**src/rtl/mod_arith_pkg.sv**
```systemverilog
// Shared constants and FSM encoding for the modular-multiplier issue logic.
// The multiplier wrappers import the same package.
package mod_arith_pkg;

    localparam int DEF_WIDTH = 128;
    localparam int DEF_P     = 37;
    localparam int DEF_TAG_W = 8;

    typedef enum logic [1:0] {
        ST_IDLE,
        ST_LAUNCH,
        ST_WAIT,
        ST_DRAIN
    } seq_state_e;

endpackage

```
**src/rtl/sync_fifo.sv**
```systemverilog
// Single-clock FIFO with registered pointers. It has one extra pointer bit to tell full from empty.
// There is no fall-through: a pushed word becomes visible the cycle after the push.
module sync_fifo #(
    parameter int W     = 8,
    parameter int DEPTH = 4
) (
    input  logic         clk,
    input  logic         reset,
    input  logic         push,
    input  logic [W-1:0] din,
    input  logic         pop,
    output logic [W-1:0] dout,
    output logic         full,
    output logic         empty
);

    localparam int AW = $clog2(DEPTH);

    logic [W-1:0] mem [DEPTH];
    logic [AW:0]  wr_ptr;
    logic [AW:0]  rd_ptr;

    assign empty = (wr_ptr == rd_ptr);
    assign full  = (wr_ptr[AW] != rd_ptr[AW]) && (wr_ptr[AW-1:0] == rd_ptr[AW-1:0]);
    assign dout  = mem[rd_ptr[AW-1:0]];

    // NOTE: the storage array has no reset. Validity comes from the pointers alone, so the array can map to plain RAM.
    always_ff @(posedge clk) begin
        if (push && !full) begin
            mem[wr_ptr[AW-1:0]] <= din;
        end
    end

    // NOTE: registers use non-blocking assignment so every flop samples pre-edge values whatever the block order.
    always_ff @(posedge clk or posedge reset) begin
        if (reset) begin
            wr_ptr <= '0;
            rd_ptr <= '0;
        end else begin
            if (push && !full) begin
                wr_ptr <= wr_ptr + (AW+1)'(1);
            end
            if (pop && !empty) begin
                rd_ptr <= rd_ptr + (AW+1)'(1);
            end
        end
    end

endmodule

```
**src/rtl/mod_mul_sequencer.sv**
```systemverilog
// Issue stage for the a*b mod P multiplier. It queues requests and launches one op at a time with a reset pulse,
// waits for a fresh done (with a timeout), and returns results in order on a valid/ready stream.
module mod_mul_sequencer
    import mod_arith_pkg::*;
#(
    parameter int WIDTH   = DEF_WIDTH,
    parameter int P       = DEF_P,
    parameter int DEPTH   = 4,
    parameter int TAG_W   = DEF_TAG_W,
    parameter int RST_CYC = 2,
    parameter int TIMEOUT = 1024
) (
    input  logic             clk,
    input  logic             reset,
    input  logic             in_valid,
    output logic             in_ready,
    input  logic [WIDTH-1:0] in_a,
    input  logic [WIDTH-1:0] in_b,
    input  logic [TAG_W-1:0] in_tag,
    output logic             out_valid,
    input  logic             out_ready,
    output logic [WIDTH-1:0] out_r,
    output logic [TAG_W-1:0] out_tag,
    output logic             out_err,
    output logic [WIDTH-1:0] mm_a,
    output logic [WIDTH-1:0] mm_b,
    output logic             mm_reset,
    input  logic [WIDTH-1:0] mm_r,
    input  logic             mm_done,
    output logic             busy,
    output logic             err_range,
    output logic             err_tmo
);

    localparam int FW   = 2*WIDTH + TAG_W;
    localparam int RC_W = $clog2(RST_CYC + 1);
    localparam int TC_W = $clog2(TIMEOUT);
    localparam logic [WIDTH-1:0] P_W = WIDTH'(P);

    seq_state_e       state;
    seq_state_e       state_next;
    logic             push;
    logic             pop;
    logic             fifo_full;
    logic             fifo_empty;
    logic [FW-1:0]    fifo_dout;
    logic [WIDTH-1:0] op_a;
    logic [WIDTH-1:0] op_b;
    logic [TAG_W-1:0] op_tag;
    logic [RC_W-1:0]  rst_cnt;
    logic [TC_W-1:0]  tmo_cnt;
    logic             armed;
    logic             out_free;
    logic             fire_done;
    logic             fire_tmo;
    logic             finish;
    logic [WIDTH-1:0] res_r;
    logic [WIDTH-1:0] hold_r;
    logic             hold_err;

    assign in_ready = !fifo_full;
    assign push     = in_valid && in_ready;
    assign out_free = !out_valid || out_ready;
    assign mm_a     = op_a;
    assign mm_b     = op_b;
    assign finish   = fire_done || fire_tmo;
    assign res_r    = fire_done ? mm_r : '0;
    assign busy     = !fifo_empty || (state != ST_IDLE) || out_valid;

    sync_fifo #(
        .W     (FW),
        .DEPTH (DEPTH)
    ) u_fifo (
        .clk   (clk),
        .reset (reset),
        .push  (push),
        .din   ({in_tag, in_b, in_a}),
        .pop   (pop),
        .dout  (fifo_dout),
        .full  (fifo_full),
        .empty (fifo_empty)
    );

    always_ff @(posedge clk or posedge reset) begin
        if (reset) begin
            state <= ST_IDLE;
        end else begin
            state <= state_next;
        end
    end

    // NOTE: every signal driven here gets a default first, so no path leaves it unassigned and no latch is inferred.
    always_comb begin
        state_next = state;
        pop        = 1'b0;
        mm_reset   = 1'b0;
        fire_done  = 1'b0;
        fire_tmo   = 1'b0;
        case (state)
            ST_IDLE: begin
                if (!fifo_empty && out_free) begin
                    pop        = 1'b1;
                    state_next = ST_LAUNCH;
                end
            end
            ST_LAUNCH: begin
                mm_reset = 1'b1;
                if (rst_cnt == RC_W'(RST_CYC - 1)) begin
                    state_next = ST_WAIT;
                end
            end
            ST_WAIT: begin
                // A real completion wins over a timeout that expires in the same cycle.
                fire_done = armed && mm_done;
                fire_tmo  = !fire_done && (tmo_cnt == TC_W'(TIMEOUT - 1));
                if (fire_done || fire_tmo) begin
                    state_next = out_free ? ST_IDLE : ST_DRAIN;
                end
            end
            ST_DRAIN: begin
                if (out_free) begin
                    state_next = ST_IDLE;
                end
            end
            default: state_next = ST_IDLE;
        endcase
    end

    always_ff @(posedge clk or posedge reset) begin
        if (reset) begin
            op_a      <= '0;
            op_b      <= '0;
            op_tag    <= '0;
            rst_cnt   <= '0;
            tmo_cnt   <= '0;
            armed     <= 1'b0;
            hold_r    <= '0;
            hold_err  <= 1'b0;
            out_valid <= 1'b0;
            out_r     <= '0;
            out_tag   <= '0;
            out_err   <= 1'b0;
            err_range <= 1'b0;
            err_tmo   <= 1'b0;
        end else begin
            if (pop) begin
                {op_tag, op_b, op_a} <= fifo_dout;
            end

            if (state == ST_LAUNCH) begin
                rst_cnt <= rst_cnt + RC_W'(1);
                armed   <= 1'b0;
                tmo_cnt <= '0;
            end else begin
                rst_cnt <= '0;
            end

            // Arming on a low done ignores a done level left over from the previous op.
            if (state == ST_WAIT) begin
                tmo_cnt <= tmo_cnt + TC_W'(1);
                if (!mm_done) begin
                    armed <= 1'b1;
                end
            end

            if (finish && !out_free) begin
                hold_r   <= res_r;
                hold_err <= fire_tmo;
            end

            if (finish && out_free) begin
                out_valid <= 1'b1;
                out_r     <= res_r;
                out_tag   <= op_tag;
                out_err   <= fire_tmo;
            end else if ((state == ST_DRAIN) && out_free) begin
                out_valid <= 1'b1;
                out_r     <= hold_r;
                out_tag   <= op_tag;
                out_err   <= hold_err;
            end else if (out_ready) begin
                out_valid <= 1'b0;
            end

            if (fire_tmo) begin
                err_tmo <= 1'b1;
            end
            if (push && ((in_a >= P_W) || (in_b >= P_W))) begin
                err_range <= 1'b1;
            end
        end
    end

endmodule

```
**config.mk**
```make
export PLATFORM = asap7
export DESIGN_NAME = mod_mul_sequencer
export DESIGN_NICKNAME = d
export VERILOG_FILES = /design/src/rtl/mod_arith_pkg.sv /design/src/rtl/sync_fifo.sv /design/src/rtl/mod_mul_sequencer.sv
export SDC_FILE = /design/constraint.sdc
export NUM_CORES = 2
export LEC_CHECK = 0
export BUFFER_PORTS_ARGS = -buffer_cell BUFx2_ASAP7_75t_R
export CAP_MARGIN = 20
export CORE_MARGIN = 1
export CORE_UTILIZATION = 60
export CORNER = WC
export CTS_CLUSTER_SIZE = 20
export DETAILED_ROUTE_END_ITERATION = 12
export PLACE_DENSITY = 0.9
export SYNTH_ARGS = -nofsm -noshare
export SYNTH_HDL_FRONTEND = slang
export SYNTH_HIERARCHICAL = 1
export SYNTH_MINIMUM_KEEP_SIZE = 0
export SYNTH_SLANG_ARGS = --single-unit
export TNS_END_PERCENT = 10
```
**constraint.sdc**
```tcl
# times in ps, capacitances in fF
create_clock -name clk -period 3300 [get_ports clk]
set_clock_uncertainty 10 [all_clocks]
set_input_delay 330 -clock clk [delete_from_list [all_inputs] [get_ports clk]]
set_output_delay 330 -clock clk [all_outputs]
set_load 5 [all_outputs]
```
# ---- After elaboration in Yosys (flattened, before gate mapping)
# Memories as Yosys holds them, arrays and structs flattened. A register that Yosys moved wholly into a read port is not among the register bits.
# Index checks and enable logic that the tools add are counted.
dict set report classes {
  n_addsub 4
  magnitude_cmp 2
  n_eq_ne 12
  muxes 29
  n_reduce_logical 28
}
# operator n
set op_table {}
lappend op_table {{$mux 128} 3}
lappend op_table {{$ge 128x6->1 const B} 2}
lappend op_table {{$mux 10} 2}
lappend op_table {{$mux 8} 2}
lappend op_table {{$mux 1} 15}
lappend op_table {{$mux 2} 6}
lappend op_table {{$logic_and 1x1->1} 11}
lappend op_table {{$add 10x1->10 const B} 1}
lappend op_table {{$eq 10x10->1 const B} 1}
lappend op_table {{$ne 2x2->1 const B} 4}
lappend op_table {{$pmux 2 s4} 1}
lappend op_table {{$add 3x1->3 const B} 2}
lappend op_table {{$logic_or 1x1->1} 6}
lappend op_table {{$reduce_bool 2->1} 3}
lappend op_table {{$logic_not 1->1} 5}
lappend op_table {{$eq 2x1->1 const B} 2}
lappend op_table {{$eq 2x2->1 const B} 2}
lappend op_table {{$reduce_and 4->1} 1}
lappend op_table {{$eq 3x3->1} 1}
lappend op_table {{$reduce_bool 3->1} 1}
lappend op_table {{$add 2x1->2 const B} 1}
lappend op_table {{$eq 2x2->1} 1}
lappend op_table {{$logic_not 2->1} 1}
lappend op_table {{$ne 1x1->1} 1}
dict set report word_totals {
  regBits 290
  ramBits 1056
  input_bits 397
  output_inout_bits 399
  word_cells 90
  mem_count 1
}
# name words width read_ports rd_ports_with_merged_regs wr line_no
set memory_table {}
lappend memory_table {u_fifo.mem 4 264 1 1 1 sync_fifo.sv:19} ;# logic [W-1:0] mem [DEPTH];

# ---- Longest topological paths before layout
dict set report depth {
  ltp_word 7
  ltp_mapped 13
}

# ---- Modules after synthesis
# The synthesis kept the hierarchy.
# mod instances cells_per_inst area_each_um2 seq_area_each_um2
set by_module_without_submodules {}
lappend by_module_without_submodules {sync_fifo 1 6120 734.336 310.204}
lappend by_module_without_submodules {mod_mul_sequencer 1 2600 380.042 207.736}

# ---- Worst setup path after synthesis
# OpenSTA, ideal clock, no wires.
dict set report synth_path {
  path_type {in2reg}
  startpoint {input port out_ready}
  endpoint {register u_fifo.rd_ptr[2]}
  arrival_time_ps 758.6
  t_required_ps 3255.6
  path_slack_ps 2497.0
  stages 9
  path_buffers 3
  cell_sequence {NOR2x1 > OR4x1 > BUFx2 > INVx1 > BUFx2 > BUFx2 > INVx1 > OR4x1 > XOR2x2}
}
dict set report synth_between {
  elab_chain_cells 5
}
# element line_no
set synth_rtl {}
lappend synth_rtl {{from (decl)} mod_mul_sequencer.sv:21} ;# input logic out_ready,
lappend synth_rtl {{$logic_or 1x1->1} mod_mul_sequencer.sv:63} ;# assign out_free = !out_valid || out_ready;
lappend synth_rtl {{$logic_and 1x1->1} mod_mul_sequencer.sv:101} ;# if (!fifo_empty && out_free) begin
lappend synth_rtl {{$mux 1} mod_mul_sequencer.sv:101}
lappend synth_rtl {{$mux 1} mod_mul_sequencer.sv:99} ;# case (state)
lappend synth_rtl {{via pop} mod_mul_sequencer.sv:43} ;# logic pop;
lappend synth_rtl {{$logic_and 1x1->1} sync_fifo.sv:43} ;# if (pop && !empty) begin
lappend synth_rtl {{to (signal assigned)} sync_fifo.sv:44} ;# rd_ptr <= rd_ptr + (AW+1)'(1);
lappend synth_rtl {{to (decl)} sync_fifo.sv:21} ;# logic [AW:0] rd_ptr;
# The timed path passes the listed nets, and every way through them passes these cells.
# A chain may end at the register's enable or synchronous reset.

# ---- Worst setup path after layout
dict set report layout_path {
  startpoint {register u_fifo.wr_ptr[0]}
  endpoint {memory u_fifo/mem[0][124] (netlist name)}
}
dict set report layout_between {
  elab_chain_cells 7
}
# element line_no
set layout_rtl {}
lappend layout_rtl {{from (decl)} sync_fifo.sv:20} ;# logic [AW:0] wr_ptr;
lappend layout_rtl {{from (signal assigned)} sync_fifo.sv:41} ;# wr_ptr <= wr_ptr + (AW+1)'(1);
lappend layout_rtl {{$eq 2x2->1} sync_fifo.sv:24} ;# assign full = (wr_ptr[AW] != rd_ptr[AW]) && (wr_ptr[AW-1:0] == rd_ptr[AW-1:0]);
lappend layout_rtl {{$logic_and 1x1->1} sync_fifo.sv:24}
lappend layout_rtl {{via fifo_full} mod_mul_sequencer.sv:44} ;# logic fifo_full;
lappend layout_rtl {{$logic_not 1->1} mod_mul_sequencer.sv:61} ;# assign in_ready = !fifo_full;
lappend layout_rtl {{$logic_and 1x1->1} mod_mul_sequencer.sv:62} ;# assign push = in_valid && in_ready;
lappend layout_rtl {{via push} mod_mul_sequencer.sv:42} ;# logic push;
lappend layout_rtl {{$logic_and 1x1->1} sync_fifo.sv:29} ;# if (push && !full) begin
lappend layout_rtl {{$mux 1} sync_fifo.sv:29}
lappend layout_rtl {{$mux 1 (implied by the code)} sync_fifo.sv:30} ;# mem[wr_ptr[AW-1:0]] <= din;
lappend layout_rtl {{to (decl)} sync_fifo.sv:19}
# The timed path passes the listed nets, and every way through them passes these cells.

==> qor.txt <==
Number of global-route vias before repair = 70800
Share of the clock period used by the worst path after layout = 0.400
Sum of routed wire length over all layers = 29100 um
Clock insertion delay at the later pin of the skew report = 141 ps
Routed WL per cell = 3.02 um
Area share of the leading cell type in the synthesized netlist = 0.276
CP cell instances = XOR2x1 > OR3x2 > INVx3 > INVx1 > AND2x2 > AND3x1 > OA31x2 > BUFx5 > BUFx5 > BUFx5 > NOR2x1 > AO21x1
Shortest clock period the worst path allows after layout = 1321 ps
H-tree Lvls = 3
Mean Syn Cell Area = 0.128 um^2
Worst VDD drop = 0.00135 V
Global router's overall resource usage = 0.164
Post-route M2 wirelength = 8360 um
Share of final-layout standard cells stronger than drive strength 1 = 0.261
Area delta synth->final = 5.52%
DRC marker count from the first detailed-route iteration = 2742
Final Net Count = 9566
Total number of vias = 79400
Fraction of the mapped netlist area in adder cells = 0
Filler cell count in the final layout = 8138
Post-layout instance count excluding filler cells = 9636
Detail-routed via count per cell = 8.24
Simple-gate area share of the yosys netlist = 0.168
Max Clock Freq = 0.757 GHz
Critical path endpoint = u_fifo/mem[0][124]
Post-route antenna net violation count = 0
Crit-path slowest cell = BUFx5_ASAP7_75t_R
Top cells by area in the synthesized netlist = DFFHQNx1_ASAP7_75t_R, DFFASRHQNx1_ASAP7_75t_R, AO21x1_ASAP7_75t_R
Maximum net fanout on the critical path = 72
Worst slew pin tran = 346 ps
Post-CTS setup buffer count = 0
CTS tree = built
M3 wirelength from detailed routing = 13600 um
Syn Std Cell Area = 1110 um^2
Data arrival at the endpoint of the critical path = 1435 ps
Max Root-Sink Buffers = 3
Cells after synthesis = 8720
Routability-driven placement congestion ratio = 0.618
Dominant combinational cell family by area after synthesis = compound AO/OA/AOI/OAI gates
Number of synthesized register bits = 1610
Final antenna diode count = 0
Crit Reg-Reg Endpoint = u_fifo/mem[0][124]
Global-route wire length before repair = 42200 um
Core Region = 1850 um^2
Horiz. Die Dim = 45.1 um
Cell at the root of the clock tree = BUFx16f_ASAP7_75t_R
Crit start category = register
Worst path required time = 3414 ps
Die span in y = 45.1 um
Biggest cell delay along the critical path = 151 ps
Count of standard-cell rows = 159
Setup-violating endpoint count in the final report = 0
Clock-pin slew of the registers on the worst-case setup and hold paths = 22 ps
Final-report max-slew violation count = 66
Hold Vio Cnt, Final = 0
Startpoint of the worst register-to-register path = u_fifo/wr_ptr[0]
Utilization of the core after routing = 0.636
Family with the most delay on the worst path = buffers and inverters
Count of cell types in the netlist = 38
Area share of xor/xnor cells in the synthesized design = 0.00175
Area occupied by multi-input gates = 447 um^2
CTS sink count = 1610
Routed length on M4 = 5500 um
Critical path start-end classification = register to register
Port bufs = 795
Slack of the worst reg-to-reg path = 1979 ps
Maximum number of pins on one net before global-route repair = 125
Pwr Density = 2330 nW/um^2
First-pass DRT Iterations = 6
Initial core utilization = 0.603
Max layer used = M7
Number of gates resized after cts = 0
Number of CTS-inserted buffers = 92
Placed Cells = 9472
Buffers plus inverters on the worst setup path = 5
Sort of element at the end of the critical path = register
RSZ-0062 raised after global routing = false
Number of synthesis warnings = 33
Total I/O pin count = 796
Die Outline Area = 2030 um^2
Flip-flop and latch area = 518 um^2
Cell mode on critical path = BUFx5_ASAP7_75t_R
Most common cell after layout, fill and taps aside = INVx1_ASAP7_75t_R
Area fraction in compound gates after synthesis = 0.231
Leading area contributor after synthesis = DFFHQNx1_ASAP7_75t_R
Leakage = 12100 nW
Half-perimeter wire length after detailed placement = 19500 um
CP Depth = 12
Class of the tightest hold or removal check = register to register
Number of buffers added to fix hold violations after cts = 0
DRC errors left = 0
Sequential element share of the synthesized area = 0.465
Total global routing overflow = 0
Launch point of the worst path = u_fifo/wr_ptr[0]
Commonest cells after routing, fill and taps aside = INVx1_ASAP7_75t_R, AO21x1_ASAP7_75t_R, DFFHQNx1_ASAP7_75t_R
Max-slew headroom = -0.0804
Max-cap check violation count = 0
Violated checks = slew limit
Result of the run = complete, but fails checks
Total negative slack = 0 ps
Worst Reg-to-Reg Cells = 12
==> power by group <==
group          switching [W]  internal [W]  total (W)
Clock               0.000159      0.000239   0.000399
Combinational       0.000741      0.000626    0.00137
Sequential          0.000115      0.000853   0.000972
Total                0.00101       0.00172    0.00274
==> how the worst min path moves through the flow <==
stage | depth (start not counted) | slack [ps] | to | start
4_1_cts | 1 | 72 | out_tag[3] | op_tag[3]
5_1_grt | 1 | 74 | out_tag[3] | op_tag[3]
3_3_place_gp | 1 | 72 | err_tmo | err_tmo
2_1_floorplan | 1 | 68 | err_tmo | err_tmo
3_5_place_dp | 1 | 72 | err_tmo | err_tmo
6_report | 1 | 72 | out_tag[4] | op_tag[4]
==> per-stage QoR <==
stage | setup slack [ps] | hold WS (ps) | total power [W] | area (um^2)
5_1_grt | 1980 | 73.6 | 0.00281 | 1180
4_1_cts | 2066 | 72.3 | 0.00272 | 1180
6_report | 1979 | 72.0 | 0.00274 | 1180
2_1_floorplan | 265 | 67.8 | 0.00222 | 1140
3_5_place_dp | 2088 | 72.5 | 0.00233 | 1130
3_3_place_gp | 2105 | 72.0 | 0.00230 | 1130
==> flip-flops by register name, indices dropped and copies added (netlist names), 2 cells and up <==
register,flops
hold_r,128
mm_a,128
mm_b,128
op_tag,8
out_r,128
out_tag,8
rst_cnt,2
state,2
tmo_cnt,10
u_fifo/mem,1056
u_fifo/rd_ptr,3
u_fifo/wr_ptr,3
==> per-layer routing <==
metal  vias to the layer above  track usage
M5                          26       0.0578
M7                           -     0.000837
M3                        8264        0.319
M6                          14            0
M2                       41600        0.355
M1                       28600            -
M4                         824       0.0795
==> cell type report <==
cell class / count / area share
clock buffer: 154 / 0.0386
clock inverter: 9 / 0.00143
inverter: 1347 / 0.0502
multi-input combinational: 4674 / 0.380
sequential: 1610 / 0.440
tap: 398 / 0.00987
tie: 554 / 0.0206
timing repair buffer: 890 / 0.0586
==> kinds of logic after synthesis <==
| family | count (synthesis) |
|---|---|
| AOI/OAI and AO/OA | 2542 |
| xor gates and xnor gates | 12 |
| buffers and inverters | 2434 |
| DFF | 1610 |
| other | 2 |
| and+or+nand+nor | 2120 |
==> synth_stat cells <==
cell type / count
AND4x1_ASAP7_75t_R: 2
INVx3_ASAP7_75t_R: 1
OA22x2_ASAP7_75t_R: 1
BUFx2_ASAP7_75t_R: 752
INVx1_ASAP7_75t_R: 1346
AND3x1_ASAP7_75t_R: 540
TIEHIx1_ASAP7_75t_R: 2
OA21x2_ASAP7_75t_R: 532
OR2x2_ASAP7_75t_R: 260
BUFx6f_ASAP7_75t_R: 12
NAND2x1_ASAP7_75t_R: 671
AOI21x1_ASAP7_75t_R: 9
BUFx4f_ASAP7_75t_R: 3
DFFHQNx1_ASAP7_75t_R: 1056
OA31x2_ASAP7_75t_R: 2
DFFASRHQNx1_ASAP7_75t_R: 554
XNOR2x2_ASAP7_75t_R: 7
AO32x1_ASAP7_75t_R: 395
OR3x2_ASAP7_75t_R: 1
XOR2x1_ASAP7_75t_R: 2
OAI22x1_ASAP7_75t_R: 1
AO21x1_ASAP7_75t_R: 1198
BUFx3_ASAP7_75t_R: 288
OR4x2_ASAP7_75t_R: 1
OR5x1_ASAP7_75t_R: 30
OR3x1_ASAP7_75t_R: 10
OA211x2_ASAP7_75t_R: 271
XOR2x2_ASAP7_75t_R: 3
NAND2x2_ASAP7_75t_R: 1
AND2x2_ASAP7_75t_R: 279
AO22x1_ASAP7_75t_R: 1
AOI22x1_ASAP7_75t_R: 128
BUFx8_ASAP7_75t_R: 2
OR4x1_ASAP7_75t_R: 51
BUFx12f_ASAP7_75t_R: 30
AOI221x1_ASAP7_75t_R: 1
OAI21x1_ASAP7_75t_R: 3
NOR2x1_ASAP7_75t_R: 274
==> worst register-to-register path, stage by stage (launching register included) <==
cell                     delay [ps]
DFFASRHQNx1_ASAP7_75t_R         142
XOR2x1_ASAP7_75t_R               65
OR3x2_ASAP7_75t_R               105
INVx3_ASAP7_75t_R                34
INVx1_ASAP7_75t_R                26
AND2x2_ASAP7_75t_R              105
AND3x1_ASAP7_75t_R               60
OA31x2_ASAP7_75t_R              114
BUFx5_ASAP7_75t_R               133
BUFx5_ASAP7_75t_R               168
BUFx5_ASAP7_75t_R               207
NOR2x1_ASAP7_75t_R               93
AO21x1_ASAP7_75t_R               41
Power figures use the tool's default switching activity.
